--- src/rtl/mioc_reset_seq.sv ---
// MIOC reset sequencer.
// Synchronizes and debounces the ADAM reset switch and the game reset, then
// sequences the system, computer-mode and AdamNET resets out of a four-state
// FSM. RST_N is released a fixed stretch after the inputs go quiet, and
// NETRST_N follows a further fixed lag. POR_N overrides everything at once.
module mioc_reset_seq #(
    parameter int DEBOUNCE_CYC = 4,
    parameter int STRETCH_CYC  = 16,
    parameter int NET_LAG      = 8
) (
    input  logic       B_PHI,
    input  logic       POR_N,
    input  logic       PBRST_N,
    input  logic       N_CVRST,
    output logic       RST_N,
    output logic       CPRST_N,
    output logic       NETRST_N,
    output logic [1:0] RST_CAUSE
);

    typedef enum logic [1:0] {
        ST_ASSERT  = 2'b00,
        ST_HOLD    = 2'b01,
        ST_NETWAIT = 2'b10,
        ST_RUN     = 2'b11
    } state_t;

    localparam logic [3:0] DEB_LAST     = 4'(DEBOUNCE_CYC - 1);
    localparam logic [7:0] STRETCH_LAST = 8'(STRETCH_CYC - 1);
    localparam logic [7:0] NET_LAST     = 8'(NET_LAG - 1);

    // One debouncer step: returns {next debounced state, next count}.
    // The count saturates at its flip point, so it can never wrap.
    function automatic logic [4:0] debounce_step(input logic       sync,
                                                 input logic       deb,
                                                 input logic [3:0] cnt);
        logic [4:0] res;
        if (sync == deb) begin
            res = {deb, 4'd0};
        end else if (cnt >= DEB_LAST) begin
            res = {~deb, 4'd0};
        end else begin
            res = {deb, cnt + 4'd1};
        end
        return res;
    endfunction

    logic       pb_meta_r, pb_sync_r, cv_meta_r, cv_sync_r;
    logic       pb_deb_r, cv_deb_r;
    logic [3:0] pb_cnt_r, cv_cnt_r;
    logic       pb_deb_nxt_s, cv_deb_nxt_s;
    logic [3:0] pb_cnt_nxt_s, cv_cnt_nxt_s;
    logic       pb_press_s, cv_press_s, release_s;

    state_t     state_r, state_nxt_s;
    logic [7:0] cnt_r, cnt_nxt_s;
    logic [1:0] cause_r, cause_nxt_s;
    logic       rst_n_r, cprst_n_r, netrst_n_r;
    logic       rst_n_nxt_s, cprst_n_nxt_s, netrst_n_nxt_s;

    // Two-flop synchronizers for the asynchronous button inputs (idle high)
    always_ff @(posedge B_PHI or negedge POR_N) begin
        if (!POR_N) begin
            pb_meta_r <= 1'b1;
            pb_sync_r <= 1'b1;
            cv_meta_r <= 1'b1;
            cv_sync_r <= 1'b1;
        end else begin
            pb_meta_r <= PBRST_N;
            pb_sync_r <= pb_meta_r;
            cv_meta_r <= N_CVRST;
            cv_sync_r <= cv_meta_r;
        end
    end

    // Debouncer next-state and press/release detection
    always_comb begin
        {pb_deb_nxt_s, pb_cnt_nxt_s} = debounce_step(pb_sync_r, pb_deb_r, pb_cnt_r);
        {cv_deb_nxt_s, cv_cnt_nxt_s} = debounce_step(cv_sync_r, cv_deb_r, cv_cnt_r);
        // A press is the debounced level falling on this edge; release looks at
        // the post-edge levels so the FSM can leave ASSERT on the same edge.
        pb_press_s = pb_deb_r & ~pb_deb_nxt_s;
        cv_press_s = cv_deb_r & ~cv_deb_nxt_s;
        release_s  = pb_deb_nxt_s & cv_deb_nxt_s;
    end

    // Debouncer state and counters
    always_ff @(posedge B_PHI or negedge POR_N) begin
        if (!POR_N) begin
            pb_deb_r <= 1'b1;
            cv_deb_r <= 1'b1;
            pb_cnt_r <= 4'd0;
            cv_cnt_r <= 4'd0;
        end else begin
            pb_deb_r <= pb_deb_nxt_s;
            cv_deb_r <= cv_deb_nxt_s;
            pb_cnt_r <= pb_cnt_nxt_s;
            cv_cnt_r <= cv_cnt_nxt_s;
        end
    end

    // Sequencer next state, cycle count, cause and output levels
    always_comb begin
        state_nxt_s = state_r;
        cnt_nxt_s   = cnt_r;
        cause_nxt_s = cause_r;
        case (state_r)
            ST_ASSERT: begin
                if (pb_press_s | cv_press_s) begin
                    cause_nxt_s = cause_r | {pb_press_s, cv_press_s};
                    cnt_nxt_s   = 8'd0;
                end else if (release_s) begin
                    state_nxt_s = ST_HOLD;
                    cnt_nxt_s   = 8'd0;
                end else begin
                    cnt_nxt_s   = 8'd0;
                end
            end
            ST_HOLD: begin
                if (pb_press_s | cv_press_s) begin
                    state_nxt_s = ST_ASSERT;
                    cause_nxt_s = cause_r | {pb_press_s, cv_press_s};
                    cnt_nxt_s   = 8'd0;
                end else if (cnt_r >= STRETCH_LAST) begin
                    state_nxt_s = ST_NETWAIT;
                    cnt_nxt_s   = 8'd0;
                end else begin
                    cnt_nxt_s   = cnt_r + 8'd1;
                end
            end
            ST_NETWAIT: begin
                if (pb_press_s | cv_press_s) begin
                    state_nxt_s = ST_ASSERT;
                    cause_nxt_s = cause_r | {pb_press_s, cv_press_s};
                    cnt_nxt_s   = 8'd0;
                end else if (cnt_r >= NET_LAST) begin
                    state_nxt_s = ST_RUN;
                    cnt_nxt_s   = 8'd0;
                end else begin
                    cnt_nxt_s   = cnt_r + 8'd1;
                end
            end
            ST_RUN: begin
                if (pb_press_s | cv_press_s) begin
                    state_nxt_s = ST_ASSERT;
                    cause_nxt_s = {pb_press_s, cv_press_s};
                    cnt_nxt_s   = 8'd0;
                end else begin
                    cnt_nxt_s   = 8'd0;
                end
            end
            default: begin
                state_nxt_s = ST_ASSERT;
                cnt_nxt_s   = 8'd0;
            end
        endcase
        // Outputs follow the state being entered so they change on the same edge.
        rst_n_nxt_s    = (state_nxt_s == ST_NETWAIT) || (state_nxt_s == ST_RUN);
        netrst_n_nxt_s = (state_nxt_s == ST_RUN);
        // A game-only reset leaves the computer-mode side running.
        cprst_n_nxt_s  = rst_n_nxt_s || (cause_nxt_s == 2'b01);
    end

    // Sequencer state and registered outputs
    always_ff @(posedge B_PHI or negedge POR_N) begin
        if (!POR_N) begin
            state_r    <= ST_ASSERT;
            cnt_r      <= 8'd0;
            cause_r    <= 2'b00;
            rst_n_r    <= 1'b0;
            cprst_n_r  <= 1'b0;
            netrst_n_r <= 1'b0;
        end else begin
            state_r    <= state_nxt_s;
            cnt_r      <= cnt_nxt_s;
            cause_r    <= cause_nxt_s;
            rst_n_r    <= rst_n_nxt_s;
            cprst_n_r  <= cprst_n_nxt_s;
            netrst_n_r <= netrst_n_nxt_s;
        end
    end

    assign RST_N     = rst_n_r;
    assign CPRST_N   = cprst_n_r;
    assign NETRST_N  = netrst_n_r;
    assign RST_CAUSE = cause_r;

endmodule
--- config.mk ---
export PLATFORM = asap7
export DESIGN_NAME = mioc_reset_seq
export DESIGN_NICKNAME = d
export VERILOG_FILES = /design/src/rtl/mioc_reset_seq.sv
export SDC_FILE = /design/constraint.sdc
export NUM_CORES = 1
export LEC_CHECK = 0
export ABC_AREA = 1
export BUFFER_PORTS_ARGS = -buffer_cell BUFx4_ASAP7_75t_R
export CAP_MARGIN = 20
export CORE_ASPECT_RATIO = 1.1
export CORE_MARGIN = 1
export CORE_UTILIZATION = 45
export CORNER = TC
export DETAILED_ROUTE_END_ITERATION = 8
export PLACE_DENSITY = 0.64
export SKIP_CTS_REPAIR_TIMING = 1
export SLEW_MARGIN = 20
export SYNTH_ARGS = -nofsm -noshare
export SYNTH_HDL_FRONTEND = slang
export SYNTH_SLANG_ARGS = --single-unit
export TNS_END_PERCENT = 1
--- constraint.sdc ---
# times in ps, capacitances in fF
create_clock -name B_PHI -period 199 [get_ports B_PHI]
set_input_delay 29.85 -clock B_PHI [delete_from_list [all_inputs] [get_ports B_PHI]]
set_output_delay 29.85 -clock B_PHI [all_outputs]
set_load 2 [all_outputs]
# --- After elaboration in Yosys (flattened, before gate mapping) ---
# Index checks and enable logic that the tools add are counted.
word_totals:
  register_bits: 29
  latchBits: 0
  ramBits: 0
  romBits: 0
  output_inout_bits: 5
  memories: 0
op_classes:
  add_sub_neg: 3
  multipliers: 0
  div_mod_pow: 0
  magnitude_cmp: 4
  eq_ne: 8
  n_shift: 0
  muxes: 20
  n_bitwise: 9
  reduce_logical: 5
ops:
  columns: ["operator", "n"]
  rows:
  - ["8-bit 2-to-1 mux", 4]
  - ["8-bit one-hot mux with 3 select lines", 1]
  - ["5-bit 2-to-1 mux", 4]
  - ["2-bit 2-to-1 mux", 9]
  - ["4-bit by 1-bit adder with 4-bit output (second input constant)", 2]
  - ["8-bit by 1-bit adder with 8-bit output (second input constant)", 1]
  - ["2-bit == test (second input constant)", 4]
  - ["4-bit by 2-bit greater-or-equal comparator with 1-bit output (second input constant)", 2]
  - ["8-bit by 3-bit greater-or-equal comparator with 1-bit output (second input constant)", 1]
  - ["8-bit by 4-bit greater-or-equal comparator with 1-bit output (second input constant)", 1]
  - ["2-bit one-hot mux with 4 select lines", 1]
  - ["2-bit by 1-bit == test with 1-bit output (second input constant)", 2]
  - ["1-bit inverter", 4]
  - ["2-bit one-hot mux with 2 select lines", 1]
  - ["1-bit AND", 3]
  - ["3-bit OR reduction", 1]
  - ["1-bit == test", 2]
  - ["2-bit zero test", 1]
  - ["1-bit logical OR", 2]
  - ["2-bit OR", 1]
  - ["2-bit OR reduction", 1]
  - ["1-bit OR", 1]

# --- Longest topological paths before layout ---
# Gate-level depths: netlist (run 1).
logic_depth:
  word_depth: 11
  depth_mapped: 7
  depth_no_buf: 7

# --- Worst setup path after synthesis (run 1) ---
# Ideal clock, no wire load.
synth_path:
  kind: "reg2reg"
  startpoint: "reg cv_cnt_r[0]"
  endpoint: "reg state_r[0]"
  setup_time_ps: 20.6
  t_arrival_ps: 182.5
  required_ps: 178.4
  slack_ps: -4.1
  stages_incl_launch_ff: 7
  n_path_buf: 0
  period_less_slack_ps: 203.1
  path_cell_list: "DFFASRHQNx1 > NOR2x1 > NAND2x1 > NAND2x1 > NOR2x2 > NOR2x1 > NAND2x2"
synth_via:
  elab_chain_cells: 8
  word_cells_on_any_way: 13
  classes_between: "order compare (1); mux (8); bitwise (4)"
synth_lines:
  columns: ["element", "line", "text"]
  rows:
  - ["start: declaration", "50", "logic [3:0] pb_cnt_r, cv_cnt_r;"]
  - ["start signal: assignment", "98", "cv_cnt_r <= cv_cnt_nxt_s;"]
  - ["4-bit by 2-bit greater-or-equal comparator with 1-bit output (*)", "40", "end else if (cnt >= DEB_LAST) begin"]
  - ["5-bit 2-to-1 mux (*)", "40", null]
  - ["5-bit 2-to-1 mux (*)", "38", "if (sync == deb) begin"]
  - ["1-bit inverter", "83", "cv_press_s = cv_deb_r & ~cv_deb_nxt_s;"]
  - ["1-bit AND", "83", null]
  - ["1-bit OR", null, null]
  - ["2-bit 2-to-1 mux, on equally long branches", null, null]
  - ["2-bit one-hot mux with 4 select lines (*)", "107", "case (state_r)"]
  - ["named net state_nxt_s[0]", "55", "state_t state_r, state_nxt_s;"]
  - ["end signal: assignment", "174", "state_r <= state_nxt_s;"]
  - ["end: declaration", "55", null]
# The timed path passes the listed nets; every way through them passes the cells marked *.

# --- Worst setup path after layout (run 1) ---
layout_path:
  startpoint: "reg pb_sync_r"
  endpoint: "reg state_r[0]"
layout_via:
  elab_chain_cells: 7
  word_cells_on_any_way: 12
  classes_between: "eq/ne (1); mux (7); bitwise (4)"
layout_lines:
  columns: ["element", "line", "text"]
  rows:
  - ["start: declaration", "48", "logic pb_meta_r, pb_sync_r, cv_meta_r, cv_sync_r;"]
  - ["start signal: assignment", "70", "pb_sync_r <= pb_meta_r;"]
  - ["1-bit == test (*)", "38", null]
  - ["5-bit 2-to-1 mux (*)", "38", null]
  - ["1-bit inverter", "82", "pb_press_s = pb_deb_r & ~pb_deb_nxt_s;"]
  - ["1-bit AND", "82", null]
  - ["1-bit OR", null, null]
  - ["2-bit 2-to-1 mux, on equally long branches", null, null]
  - ["2-bit one-hot mux with 4 select lines (*)", "107", null]
  - ["named net state_nxt_s[0]", "55", null]
# Marked as above.

==> impl_metrics.env, run 1 <==
export IMPL_dpl_cell_count=190
export IMPL_fin_setup_tns_ps=-12.61
export IMPL_synth_seq_cells=20
export IMPL_clockPowerShare=0.102
export IMPL_track_usage=0.04575
export IMPL_critPathArrivalTime_ps=232
export IMPL_rsz0062_at_grt="true"
export IMPL_synth_warnings=1
export IMPL_wl_per_cell_um=1.000
export IMPL_htree_levels=1
export IMPL_area_growth_pct=33.21
export IMPL_intPower_uw=287.0
export IMPL_period_needed_ps=203.0
export IMPL_drtPass1Iterations=2
export IMPL_period_share=1.020
export IMPL_hold_viol_final=0
export IMPL_hpwl_um=168.8
export IMPL_design_core_area_um2=32.72
export IMPL_synthTopCellsByArea="DFFASRHQNx1, INVx1, NOR2x1, NAND2x1, AOI21x1"
export IMPL_cp_start_kind="flip-flop"
export IMPL_io_buffers=8
export IMPL_vias=891
export IMPL_pwr_share_comb=0.508
export IMPL_ys_flop_type="DFFASRHQNx1"
export IMPL_clk_latency_ps=45
export IMPL_path_clk_slew_ps=32
export IMPL_drt_total_wl_um=201
export IMPL_r2r_end="state_r[0]$_DFF_PN0_"
export IMPL_max_cap_viol_count=0
export IMPL_critPathMaxStageDelay_ps=76
export IMPL_cts_root_buf="BUFx2"
export IMPL_crit_required_ps=228
export IMPL_worstMarginPinSlew_ps=51.34
export IMPL_synth_most_common_cell="INVx1"
export IMPL_finalSetupViolCount=5
export IMPL_power_density_mw_per_mm2=23770
export IMPL_initial_core_util=0.4657
export IMPL_synth_xor_area_frac=0.04211
export IMPL_ys_types=20
export IMPL_place_ws_ps=-6.280
export IMPL_avgViaCountPerCell=4.433
export IMPL_place_congestion=0.4839
export IMPL_cellLeakagePower_nw=13.64
export IMPL_synth_comb_area_leader="simple AND/OR/NAND/NOR gates"
export IMPL_n_antenna_cell=0
export IMPL_slew_headroom=0.8396
export IMPL_drtIter0Drc=11
export IMPL_synthAdderAreaFrac=0
export IMPL_holdPathEnd="pb_meta_r$_DFF_PN1_"
export IMPL_drive_gt1_frac=0.3758
export IMPL_nFillCells=198
export IMPL_r2r_setup_slack_ps=-4
export IMPL_grt_overflow_total=0
export IMPL_syn_area_per_cell_um2=0.1451
export IMPL_synth_area_um2=15.24
export IMPL_fin_ws_ps=-4.046
export IMPL_grt_pass1_vias=892
export IMPL_seq_area_frac_synth=0.4976
export IMPL_nets=163
export IMPL_drv_slew=0
export IMPL_seqPwrFrac=0.389
export IMPL_die_h_um=8.102
export IMPL_die_w_um=7.547
export IMPL_crit_slowest_cell="DFFASRHQNx1"
export IMPL_finalClockSkew_ps=3.726
export IMPL_r2r_start="pb_sync_r$_DFF_PN1_"
export IMPL_whs_path_depth=2
export IMPL_finalNonFillerCells=201
export IMPL_clock_path_buffers=2
export IMPL_end_kind="flip-flop"
export IMPL_die_area_um2=61.15
export IMPL_min_from="PBRST_N"
export IMPL_ir_worst_vdd_mv=13.52
export IMPL_cts_sinks=20
export IMPL_syn_inst=105
export IMPL_drc=0
export IMPL_rows=22
export IMPL_ant_nets=0
export IMPL_cts_buffers=3
export IMPL_hp_class="in -> reg"
export IMPL_io_pin_count=9
export IMPL_critPathKind="reg -> reg"
export IMPL_switching_power_uw=195.4
export IMPL_async_reset_ff_frac=1.000
export IMPL_yosysTopAreaCellShare=0.4976
export IMPL_synth_common_cells="INVx1, DFFASRHQNx1, NOR2x1, NAND2x1, INVx2"
export IMPL_tritoncts="done"
export IMPL_yosys_area_share_simple=0.2727
export IMPL_violations="negative setup slack"
export IMPL_grt_max_degree=21
export IMPL_synth_compound_area_frac=0.08995
export IMPL_path_cells="INVx2, NOR2x1, NAND2x1, NAND2x1, NOR2x2, NOR2x1, NAND2x2"
export IMPL_status="complete, but fails checks"
export IMPL_sw_frac_of_total=0.4051
export IMPL_reg2reg_depth=7
export IMPL_yosys_area_top_type="DFFASRHQNx1"
export IMPL_path_max_fanout=3
export IMPL_grt_pass1_wl_um=356
export IMPL_max_freq_mhz=4925
## logic make-up after synthesis
group / Yosys count
simple gates: 38
compound gates: 12
xor+xnor: 4
flops: 20
buf+inv: 30
other cells: 1
## critical path, delay by kind of cell (launching register included)
| family | cells | cell delay [ps] |
|---|---|---|
| flops | 1 | 76 |
| simple gates | 6 | 94 |
| buf+inv | 1 | 16 |
## power by group through the flow
stage          combinational [mW]  clock, mW  sequential, mW
2_1_floorplan               0.166          0           0.198
3_3_place_gp                0.236          0           0.191
3_5_place_dp                0.238          0           0.192
4_1_cts                     0.239     0.0509           0.189
5_1_grt                     0.258     0.0546           0.191
6_report                    0.245     0.0494           0.188
## metal layers
layer	global-route usage	wire length, um	up-vias
M7	0	0	-
M6	0	0	0
M5	0.02373	7	0
M4	0.01135	7	9
M3	0.1033	114	19
M2	0.08282	71	478
M1	-	-	385
## how the worst max path moves through the flow
stage                          start                    to  slack (ps)  cells after the start
2_1_floorplan  cv_cnt_r[0]$_DFF_PN0_  state_r[0]$_DFF_PN0_          -4                      6
3_3_place_gp   cv_cnt_r[1]$_DFF_PN0_  state_r[0]$_DFF_PN0_          -2                      6
5_1_grt          pb_sync_r$_DFF_PN1_  state_r[0]$_DFF_PN0_         -12                      7
4_1_cts        cv_cnt_r[1]$_DFF_PN0_    cnt_r[2]$_DFF_PN0_         -10                      6
6_report         pb_sync_r$_DFF_PN1_  state_r[0]$_DFF_PN0_          -4                      7
3_5_place_dp   cv_cnt_r[1]$_DFF_PN0_    cnt_r[2]$_DFF_PN0_          -6                      6
## registers in the layout, indices dropped and copies added, names as in the netlist
register   flops
cv_meta_r      1
RST_N          1
pb_deb_r       1
CPRST_N        1
pb_meta_r      1
cnt_r          4
cv_cnt_r       2
cv_sync_r      1
RST_CAUSE      2
state_r        1
cv_deb_r       1
NETRST_N       1
pb_sync_r      1
pb_cnt_r       2
## per-stage QoR
stage          cell area (um2)  hold WS [ps]  total power [mW]    util
2_1_floorplan            16.07         3.182            0.3637       -
3_3_place_gp             19.39         40.73            0.4269  0.5927
3_5_place_dp             19.39         40.92            0.4303  0.5927
4_1_cts                  19.61        -14.96            0.4792  0.5994
5_1_grt                  20.30        0.2017            0.5036  0.6203
6_report                 20.30         4.320            0.4824  0.6203
## cell usage in the layout (no fill, tap or decap), types with 2 or more instances in the layout
cell type,instances
NOR2x1,11
BUFx4,8
INVx1,22
BUFx2,8
AND2x2,3
AND3x1,2
DFFASRHQNx1,20
NAND2x2,5
TIEHIx1,20
NAND2x1,9
OAI21x1,5
NOR2x2,4
BUFx3,17
INVx2,7
XNOR2x2,3
AOI21x1,6
## final cells by class
cell class | count | area, um2 | area share
multi-input combinational | 54 | 6.226 | 0.3068
tap | 44 | 1.283 | 0.06322
tie | 20 | 0.8748 | 0.04310
clock buffer | 3 | 0.2187 | 0.01078
sequential | 20 | 7.582 | 0.3736
inverter | 30 | 1.443 | 0.07112
timing repair buffer | 30 | 2.668 | 0.1315
(Power assumes the default switching activity.)
==> run 2, diff against run 1 <==
--- a/config.mk
+++ b/config.mk
@@ -12,6 +12,7 @@
 export CORE_MARGIN = 1
 export CORE_UTILIZATION = 45
 export CORNER = TC
+export CTS_BUF_LIST = BUFx16f_ASAP7_75t_R
 export DETAILED_ROUTE_END_ITERATION = 8
 export PLACE_DENSITY = 0.64
 export SKIP_CTS_REPAIR_TIMING = 1
==> impl_metrics.env, run 2 (same netlist as run 1, synthesis figures left out) <==
export IMPL_wl_per_cell_um=1.031
export IMPL_initial_core_util=0.4657
export IMPL_path_clk_slew_ps=10
export IMPL_cts_buffers=3
export IMPL_finalClockSkew_ps=1.139
export IMPL_cp_start_kind="flip-flop"
export IMPL_final_area_um2=20.67
export IMPL_finalSetupViolCount=1
export IMPL_die_w_um=7.547
export IMPL_hpwl_um=168.8
export IMPL_grt_pass1_wl_um=366
export IMPL_cellLeakagePower_nw=14.64
export IMPL_grt_overflow_total=0
export IMPL_cts_sinks=20
export IMPL_design_core_area_um2=32.72
export IMPL_tritoncts="done"
export IMPL_max_flop_register="cnt_r"
export IMPL_p_total_uw=580.9
export IMPL_critPathArrivalTime_ps=218
export IMPL_grt_max_degree=21
export IMPL_drtPass1Iterations=2
export IMPL_max_freq_mhz=5016
export IMPL_hold_viol_final=0
export IMPL_dpl_cell_count=190
export IMPL_die_h_um=8.102
export IMPL_status="complete, but fails checks"
export IMPL_period_share=1.002
export IMPL_fin_ws_ps=-0.3603
export IMPL_placed_area_um2=19.39
export IMPL_place_congestion=0.4839
export IMPL_clk_latency_ps=36
export IMPL_largest_reg_flops=4
export IMPL_power_density_mw_per_mm2=28100
export IMPL_track_usage=0.04739
export IMPL_layout_commonest_cell="INVx1"
export IMPL_drc=0
export IMPL_die_area_um2=61.15
export IMPL_vias=864
export IMPL_period_needed_ps=199.4
export IMPL_finalNonFillerCells=196
export IMPL_drive_gt1_frac=0.3553
export IMPL_nets=158
export IMPL_grt_pass1_vias=909
export IMPL_drt_total_wl_um=202
export IMPL_critPathKind="reg -> reg"
export IMPL_hp_class="in -> async"
export IMPL_slew_headroom=0.8329
export IMPL_ir_worst_vdd_mv=18.09
export IMPL_avgViaCountPerCell=4.408
export IMPL_path_max_fanout=4
export IMPL_crit_required_ps=217
export IMPL_cts_root_buf="BUFx16f"
export IMPL_mostFrequentLayoutCells="INVx1, DFFASRHQNx1, TIEHIx1, BUFx3, NOR2x1"
export IMPL_n_antenna_cell=0
export IMPL_clock_path_buffers=2
export IMPL_area_growth_pct=35.69
export IMPL_ant_nets=0
export IMPL_max_cap_viol_count=0
export IMPL_io_buffers=8
export IMPL_io_pin_count=9
export IMPL_rsz0062_at_grt="true"
export IMPL_end_kind="flip-flop"
export IMPL_worstMarginPinSlew_ps=53.46
export IMPL_violations="negative setup slack"
export IMPL_rows=22
export IMPL_htree_levels=1
export IMPL_drtIter0Drc=19
export IMPL_final_util=0.6319
export IMPL_drv_slew=0
## run 2: path summary, 6_finish.rpt
| path | from | endpoint | slack (ps) | depth (start not counted) |
|---|---|---|---|---|
| worst max-delay path | cv_cnt_r[1]$_DFF_PN0_ | state_r[0]$_DFF_PN0_ | -0.4 | 6 |
| worst min-delay path | POR_N | pb_cnt_r[1]$_DFF_PN0_ | 3 | 1 |
| worst max register to register | cv_cnt_r[1]$_DFF_PN0_ | state_r[0]$_DFF_PN0_ | -0.4 | 6 |
| worst min register to register | cv_meta_r$_DFF_PN1_ | cv_sync_r$_DFF_PN1_ | 47 | 1 |
| max in group asynchronous | POR_N | cv_deb_r$_DFF_PN1_ | 161 | 1 |
| min in group B_PHI | N_CVRST | cv_meta_r$_DFF_PN1_ | 4 | 1 |
## run 2: layer usage
layer | up-vias | GRT usage | routed length (um)
M7 | - | 0 | 0
M6 | 0 | 0 | 0
M5 | 0 | 0.02373 | 7
M4 | 9 | 0.01535 | 7
M3 | 14 | 0.1053 | 115
M2 | 466 | 0.08529 | 71
M1 | 375 | - | -
## run 2: worst max-delay path: stages (launching register included)
cell,delay (ps)
DFFASRHQNx1,71
NOR2x1,26
NAND2x1,22
NAND2x1,16
NOR2x2,17
NOR2x1,17
NAND2x2,12
## run 2: power breakdown
part	leakage [nW]	internal, mW	switching [mW]
sequential	3.33	0.156	0.0341
combinational	9.77	0.116	0.127
clock	1.53	0.104	0.0431
## run 2: cell type report
cell class	count	area [um2]
fillers	192	12.04
multi-input cells	54	6.226
inverters	30	1.443
repair buffers	25	2.304
well taps	44	1.283
clock buffers	3	0.9623
flip-flops and latches	20	7.582
tie cells	20	0.8748
## run 2: through the flow
step	hold WS [ps]	TNS, ps	setup slack (ps)
5_1_grt	2.267	-28.57	-7.123
6_report	3.379	-0.3603	-0.3603
3_3_place_gp	40.73	-6.924	-1.847
2_1_floorplan	3.182	-17.42	-4.117
4_1_cts	2.958	-20.92	-5.510
3_5_place_dp	40.92	-24.40	-6.280
